<file path="src/rtl/rr_arb16_idx.sv">
// 16-requester round-robin arbiter with a registered 4-bit grant index and valid.
// A grant is held until done, the owner's request drops, or an optional hold timeout.
module rr_arb16_idx #(
    parameter int unsigned MAX_HOLD = 0
) (
    input  logic        clk,
    input  logic        rst_n,
    input  logic        en,
    input  logic [15:0] req,
    input  logic        done,
    output logic [3:0]  gnt_idx,
    output logic        gnt_vld,
    output logic        timeout
);

    typedef enum logic [0:0] {StIdle, StGrant} state_e;

    localparam logic [7:0] HoldLast = 8'(MAX_HOLD - 1);

    state_e      state_q, state_d;
    logic [3:0]  ptr_q, ptr_d;
    logic [3:0]  idx_q, idx_d;
    logic [7:0]  hold_q, hold_d;
    logic        timeout_q, timeout_d;

    logic [31:0] req_dbl;
    logic [15:0] req_rot;
    logic [3:0]  win_off;
    logic [3:0]  winner;
    logic        owner_req;
    logic        expire;
    logic        release_gnt;

    // Rotate so bit 0 is the requester at ptr; the lowest set bit is the winner offset.
    always_comb begin
        req_dbl = {req, req};
        req_rot = req_dbl[ptr_q +: 16];
        win_off = '0;
        for (int k = 15; k >= 0; k--) begin
            if (req_rot[k]) begin
                win_off = 4'(k);
            end
        end
        winner = ptr_q + win_off;
    end

    assign owner_req   = req[idx_q];
    assign expire      = (MAX_HOLD != 0) && (hold_q == HoldLast);
    assign release_gnt = done || !owner_req || expire;

    always_ff @(posedge clk or negedge rst_n) begin
        if (!rst_n) begin
            state_q <= StIdle;
        end else begin
            state_q <= state_d;
        end
    end

    always_comb begin
        state_d = state_q;
        unique case (state_q)
            StIdle:  if (en && (|req)) state_d = StGrant;
            StGrant: if (release_gnt)  state_d = StIdle;
            default: state_d = StIdle;
        endcase
    end

    always_comb begin
        ptr_d     = ptr_q;
        idx_d     = idx_q;
        hold_d    = hold_q;
        timeout_d = 1'b0;
        unique case (state_q)
            StIdle: begin
                if (en && (|req)) begin
                    idx_d  = winner;
                    hold_d = '0;
                end
            end
            StGrant: begin
                if (release_gnt) begin
                    ptr_d     = idx_q + 4'd1;
                    // Only flag a timeout when expiry is the sole release cause.
                    timeout_d = expire && owner_req && !done;
                end else if (MAX_HOLD != 0) begin
                    hold_d = hold_q + 8'd1;
                end
            end
            default: ;
        endcase
    end

    always_ff @(posedge clk or negedge rst_n) begin
        if (!rst_n) begin
            ptr_q     <= '0;
            idx_q     <= '0;
            hold_q    <= '0;
            timeout_q <= 1'b0;
        end else begin
            ptr_q     <= ptr_d;
            idx_q     <= idx_d;
            hold_q    <= hold_d;
            timeout_q <= timeout_d;
        end
    end

    assign gnt_idx = idx_q;
    assign gnt_vld = (state_q == StGrant);
    assign timeout = timeout_q;

endmodule

</file>
<file path="config.mk">
export PLATFORM = ihp-sg13g2
export DESIGN_NAME = rr_arb16_idx
export DESIGN_NICKNAME = d
export VERILOG_FILES = /design/src/rtl/rr_arb16_idx.sv
export SDC_FILE = /design/constraint.sdc
export NUM_CORES = 1
export LEC_CHECK = 0
export ABC_AREA = 1
export BUFFER_PORTS_ARGS = -buffer_cell sg13g2_buf_2
export CAP_MARGIN = 20
export CORE_AREA = 20 20 110 113
export CTS_BUF_LIST = sg13g2_buf_8
export CTS_CLUSTER_DIAMETER = 150
export CTS_CLUSTER_SIZE = 5
export DETAILED_ROUTE_END_ITERATION = 6
export DIE_AREA = 0 0 130 133
export SLEW_MARGIN = 5
export SYNTH_ARGS = -nofsm -noshare
export SYNTH_HDL_FRONTEND = slang
export SYNTH_SLANG_ARGS = --single-unit
</file>
<file path="constraint.sdc">
create_clock -name clk -period 3.6 [get_ports clk]
set_input_delay 0.72 -clock clk [delete_from_list [all_inputs] [get_ports clk]]
set_output_delay 0.72 -clock clk [all_outputs]
set_load 0.05 [all_outputs]
</file>
After elaboration in Yosys (flattened, before gate mapping)
Index checks and enable logic that the tools add are counted.
{"block": "totals", "ff_bits": 9, "wordCells": 35}
{"block": "classes", "order_cmp": 1, "n_reduce_logical": 6, "mux": 21, "shifts": 1, "bitwise_logic": 1, "add_sub_neg": 2}
{"cell": "4-bit 2-to-1 mux", "n": 16}
{"cell": "32-bit by 5-bit variable part select with 16-bit output", "n": 1}
{"cell": "16-bit OR reduction", "n": 1}
{"cell": "4-bit by 5-bit less-than comparator with 1-bit output, second input constant", "n": 1}
{"cell": "4-bit by 1-bit adder with 4-bit output, second input constant", "n": 1}
{"cell": "4-bit adder", "n": 1}
{"cell": "1-bit binary-select mux with 4-bit select", "n": 1}
{"cell": "2-bit AND reduction", "n": 2}
{"cell": "1-bit 2-to-1 mux", "n": 3}
{"cell": "1-bit one-hot mux with 2 select lines", "n": 1}
{"cell": "1-bit logical AND", "n": 1}
{"cell": "1-bit logical NOT", "n": 1}
{"cell": "1-bit logical OR", "n": 1}
{"cell": "1-bit inverter", "n": 1}

Logic depth before layout (Yosys ltp)
{"block": "depth", "depth_word": 18, "mapped_depth": 29}

Worst setup path before layout
OpenSTA, ideal clock, no wires.
{"block": "synth_timing", "kind": "input-to-reg", "startpoint": "in req[15]", "endpoint": "reg idx_q[3] (netlist: gnt_idx[3])", "setup_time_ns": 0.120, "n_path_buf": 0, "arrival_time_ns": 2.048, "required_time_ns": 3.480, "path_stages": 19, "setup_slack_ns": 1.432, "path_cell_list": "nand2_1 -> nand3_1 -> and2_1 -> mux2_2 -> nand2b_1 -> o21ai_1 -> nand2_1 -> o21ai_1 -> nand2_1 -> nand2_2 -> nand2_2 -> xnor2_1 -> nand4_1 -> nand2_2 -> nand2_2 -> nand2_1 -> nand2_1 -> nand3_1 -> nand2_1"}
{"block": "synth_between", "elab_chain_cells": 18, "elab_cells_between_ends": 21}
{"item": "start: declaration", "line": "9", "text": "input logic [15:0] req,"}
{"item": "32-bit by 5-bit variable part select with 16-bit output", "line": "37", "text": "req_rot = req_dbl[ptr_q +: 16];"}
{"item": "4-bit 2-to-1 mux (16 in series)", "line": "40", "text": "if (req_rot[k]) begin"}
{"item": "4-bit adder", "line": "44", "text": "winner = ptr_q + win_off;"}
{"item": "end signal: assignment", "line": "101", "text": "idx_q <= idx_d;"}
{"item": "end: declaration", "line": "22", "text": "logic [3:0] idx_q, idx_d;"}
Several ways; a longest one is shown, not always the timed one.
A chain may end at the register's enable or synchronous reset.

Final worst setup path
{"block": "layout_timing", "startpoint": "reg ptr_q[0]", "endpoint": "reg idx_q[3] (netlist: gnt_idx[3])"}
{"block": "layout_between", "elab_chain_cells": 18}
{"item": "start: declaration", "line": "21", "text": "logic [3:0] ptr_q, ptr_d;"}
{"item": "start signal: assignment", "line": "100", "text": "ptr_q <= ptr_d;"}
{"item": "32-bit by 5-bit variable part select with 16-bit output", "line": "37"}
{"item": "4-bit 2-to-1 mux (16 in series)", "line": "40"}
{"item": "4-bit adder (*)", "line": "44"}
Mark *: on every way between the ends. The rest lies on a longest branch, timed or not.

==> flow_summary.ini <==
[worst_setup_path]
end_kind = flop
critPathTopFamily = simple AND/OR/NAND/NOR gates
worstPathRequired_ps = 3610
crit_path_max_fanout = 8
crit_top_cell = nand2_1
slowest_delay_ps = 310
reg2regPathDepth = 29
critPathSlowestCell = dfrbpq_1
worstSetupPathType = flop to flop
cp_num_cells = 29
critPathLaunchType = flop
cp_num_buf_inv = 2
cp.arrival_ps = 2400

[logic_synthesis]
yosys.area.top_type_share = 0.226
synth_fp_nets = 307
synth_common_cells = nand3_1 (79), nand2_1 (55), nand2_2 (35), o21ai_1 (23), inv_1 (13)
synth_cell_type_count = 27
synth.most_common_cell = nand3_1
yosysSeqAreaShare = 0.139
yosys_register_bits = 9
synth_flop_cell = dfrbpq_1
ys_top_cells_by_area = nand3_1 (23%), dfrbpq_1 (14%), nand2_1 (13%)
netlist_area_um2 = 3170
avgSynthCellArea_um2 = 11.0
ys_warn_count = 1
synthCells = 287
synth_top_area_cell = nand3_1

[layout]
instances_no_fill = 319
diodes = 0
finalNetCount = 340
final_util = 0.417
layout-drive-gt1-share = 0.216
syn2layout_area_growth_pct = 2.69

[grt]
grt_pass1_wl_um = 11200
grt_start_max_net_pins = 9
grt_antenna_before_repair = 0
grt_pass1_vias = 1906
grt-ovfl-total = 0
grtUsageTotal = 0.0548

[routing]
dr_wl_metal3_um = 3200
firstDrtPassIters = 4
drt_first_iter_violations = 98
wire_per_inst_um = 21.6
metal4WireLength_um = 177
ant_nets = 0
vias = 1951
avgViaCountPerCell = 6.12
drcViolationCount = 0
wl_um = 6880
drt-metal2-wl_um = 3500

[power_and_ir_drop]
combPwrFrac = 0.746
pwr-share-seq = 0.187
p_total_mw = 1.32
swShare = 0.528
p_switching_uw = 695
ir_drop_mv = 4.25
clkPwrFrac = 0.067
p_per_area_nw_per_um2 = 405
power.internal_uw = 621
leakagePower_nw = 292

[timing]
rsz0062_at_grt = no
fmax_mhz = 417
min_period_ps = 2400
drv_fanout = 0
fin_setup_tns_ps = 0
drv_slew = 0
finClkSkew_ps = 1.28
finalCritPeriodShare = 0.666
max-slew-margin-rel = 0.912
finalHoldViolCount = 0
worst_slew_pin_slew_ps = 220
setup-violations-final = 0

[place]
gp_congestion = 0.569
io_buffer_count = 24
dp.cells = 315
dpl.hpwl_um = 5870

[clocking]
ctsRootBufferMaster = buf_8
cts.clk_slew.worst_paths_ps = 20
cts-htree-levels = 1
cts_sinks = 9
cts_tree = done
postCtsResizedCells = 0
clkLatencyLatePin_ps = 120
cts_buffer_depth = 2
post-cts-setup-buffers = 0
cts_hold_buf = 0
numCtsBuffers = 3

[flow_run]
drv_cap = 0

[floorplan]
die_height_um = 133
core_um2 = 7800
floorplan.initialDensity = 0.406
die-area_um2 = 17300
die_w_um = 130
rows = 23
io_pins = 26
nWellTaps = 0

[worst_hold_path]
hold_path_class = flop to flop
whs_path_depth = 2

[run_status]
status = completed
## final cells by class
class / instances / area (um^2)
Tie cell: 1 / 7.26
Inverter: 17 / 114
Fill cell: 539 / 4550
Multi-Input combinational cell: 246 / 2260
Sequential cell: 9 / 441
Timing Repair Buffer: 42 / 348
Clock inverter: 1 / 5.44
Clock buffer: 3 / 70.8
## state kept, by name (all words and copies together), names as in the netlist
register	count
gnt_idx	4
ptr_q	4
gnt_vld	1
## power by group through the flow
| stage | logic (mW) | registers (mW) | clock network [mW] |
|---|---|---|---|
| 2_1_floorplan | 0.861 | 0.272 | 0 |
| 3_3_place_gp | 0.965 | 0.247 | 0 |
| 3_5_place_dp | 0.970 | 0.248 | 0 |
| 4_1_cts | 0.977 | 0.247 | 0.0891 |
| 5_1_grt | 1.09 | 0.255 | 0.0919 |
| 6_report | 0.982 | 0.246 | 0.0886 |
## metal layers
| metal | share of wire | global-route usage | up-vias |
|---|---|---|---|
| Metal1 | - | - | 1043 |
| Metal4 | 0.026 | 0 | 0 |
| Metal3 | 0.46 | 0.0856 | 32 |
| Metal2 | 0.51 | 0.141 | 876 |
| Metal5 | 0 | 0 | - |
## per-stage QoR
step	setup slack [ps]	area (um^2)	hold WS [ps]
CTS	1190	3250	354
global placement	1200	3180	320
finish	1200	3250	349
detailed placement	1180	3180	345
floorplan	1430	3170	412
global route	929	3250	372
## logic make-up (layout without fill, tap and decap cells)
family                    count (synthesis)  after routing  synth area share
other                                     1              1           0.00229
xor gates and xnor gates                  5              5            0.0229
DFF                                       9              9             0.139
buffers and inverters                    31             63             0.143
muxes                                     2              2            0.0126
AOI/OAI and AO/OA                        37             37             0.110
and+or+nand+nor                         202            202             0.570
## path summary, 6_finish.rpt
path / startpoint / to / slack [ps]
setup reg to reg: ptr_q[0] / gnt_idx[3] / 1200
min in group asynchronous: rst_n / gnt_vld / 790
setup / recovery: ptr_q[0] / gnt_idx[3] / 1200
hold reg to reg: gnt_vld / gnt_vld / 350
hold / removal: gnt_vld / gnt_vld / 350
max in group asynchronous: rst_n / gnt_idx[3] / 2580
## layout by cell type, fill, tap and decap left out, types with 4 or more instances in the layout
cell type,synthesis,final
nor4_1,4,4
and2_1,10,10
nand2_1,55,55
dfrbpq_1,9,9
buf_2,1,24
nand4_1,5,5
a21oi_1,11,11
nand2_2,35,35
o21ai_1,23,23
inv_1,13,14
nor2_1,5,5
nand3_1,79,79
buf_1,2,18
xnor2_1,5,5
nand2b_1,6,6
## worst reg2reg max path: cells and delay by family (launching register included)
kind	cells	stage delay, ps
and+or+nand+nor	27	1510
DFF	1	310
buffers and inverters	2	450
No activity file was read; power rests on OpenSTA's default activity.
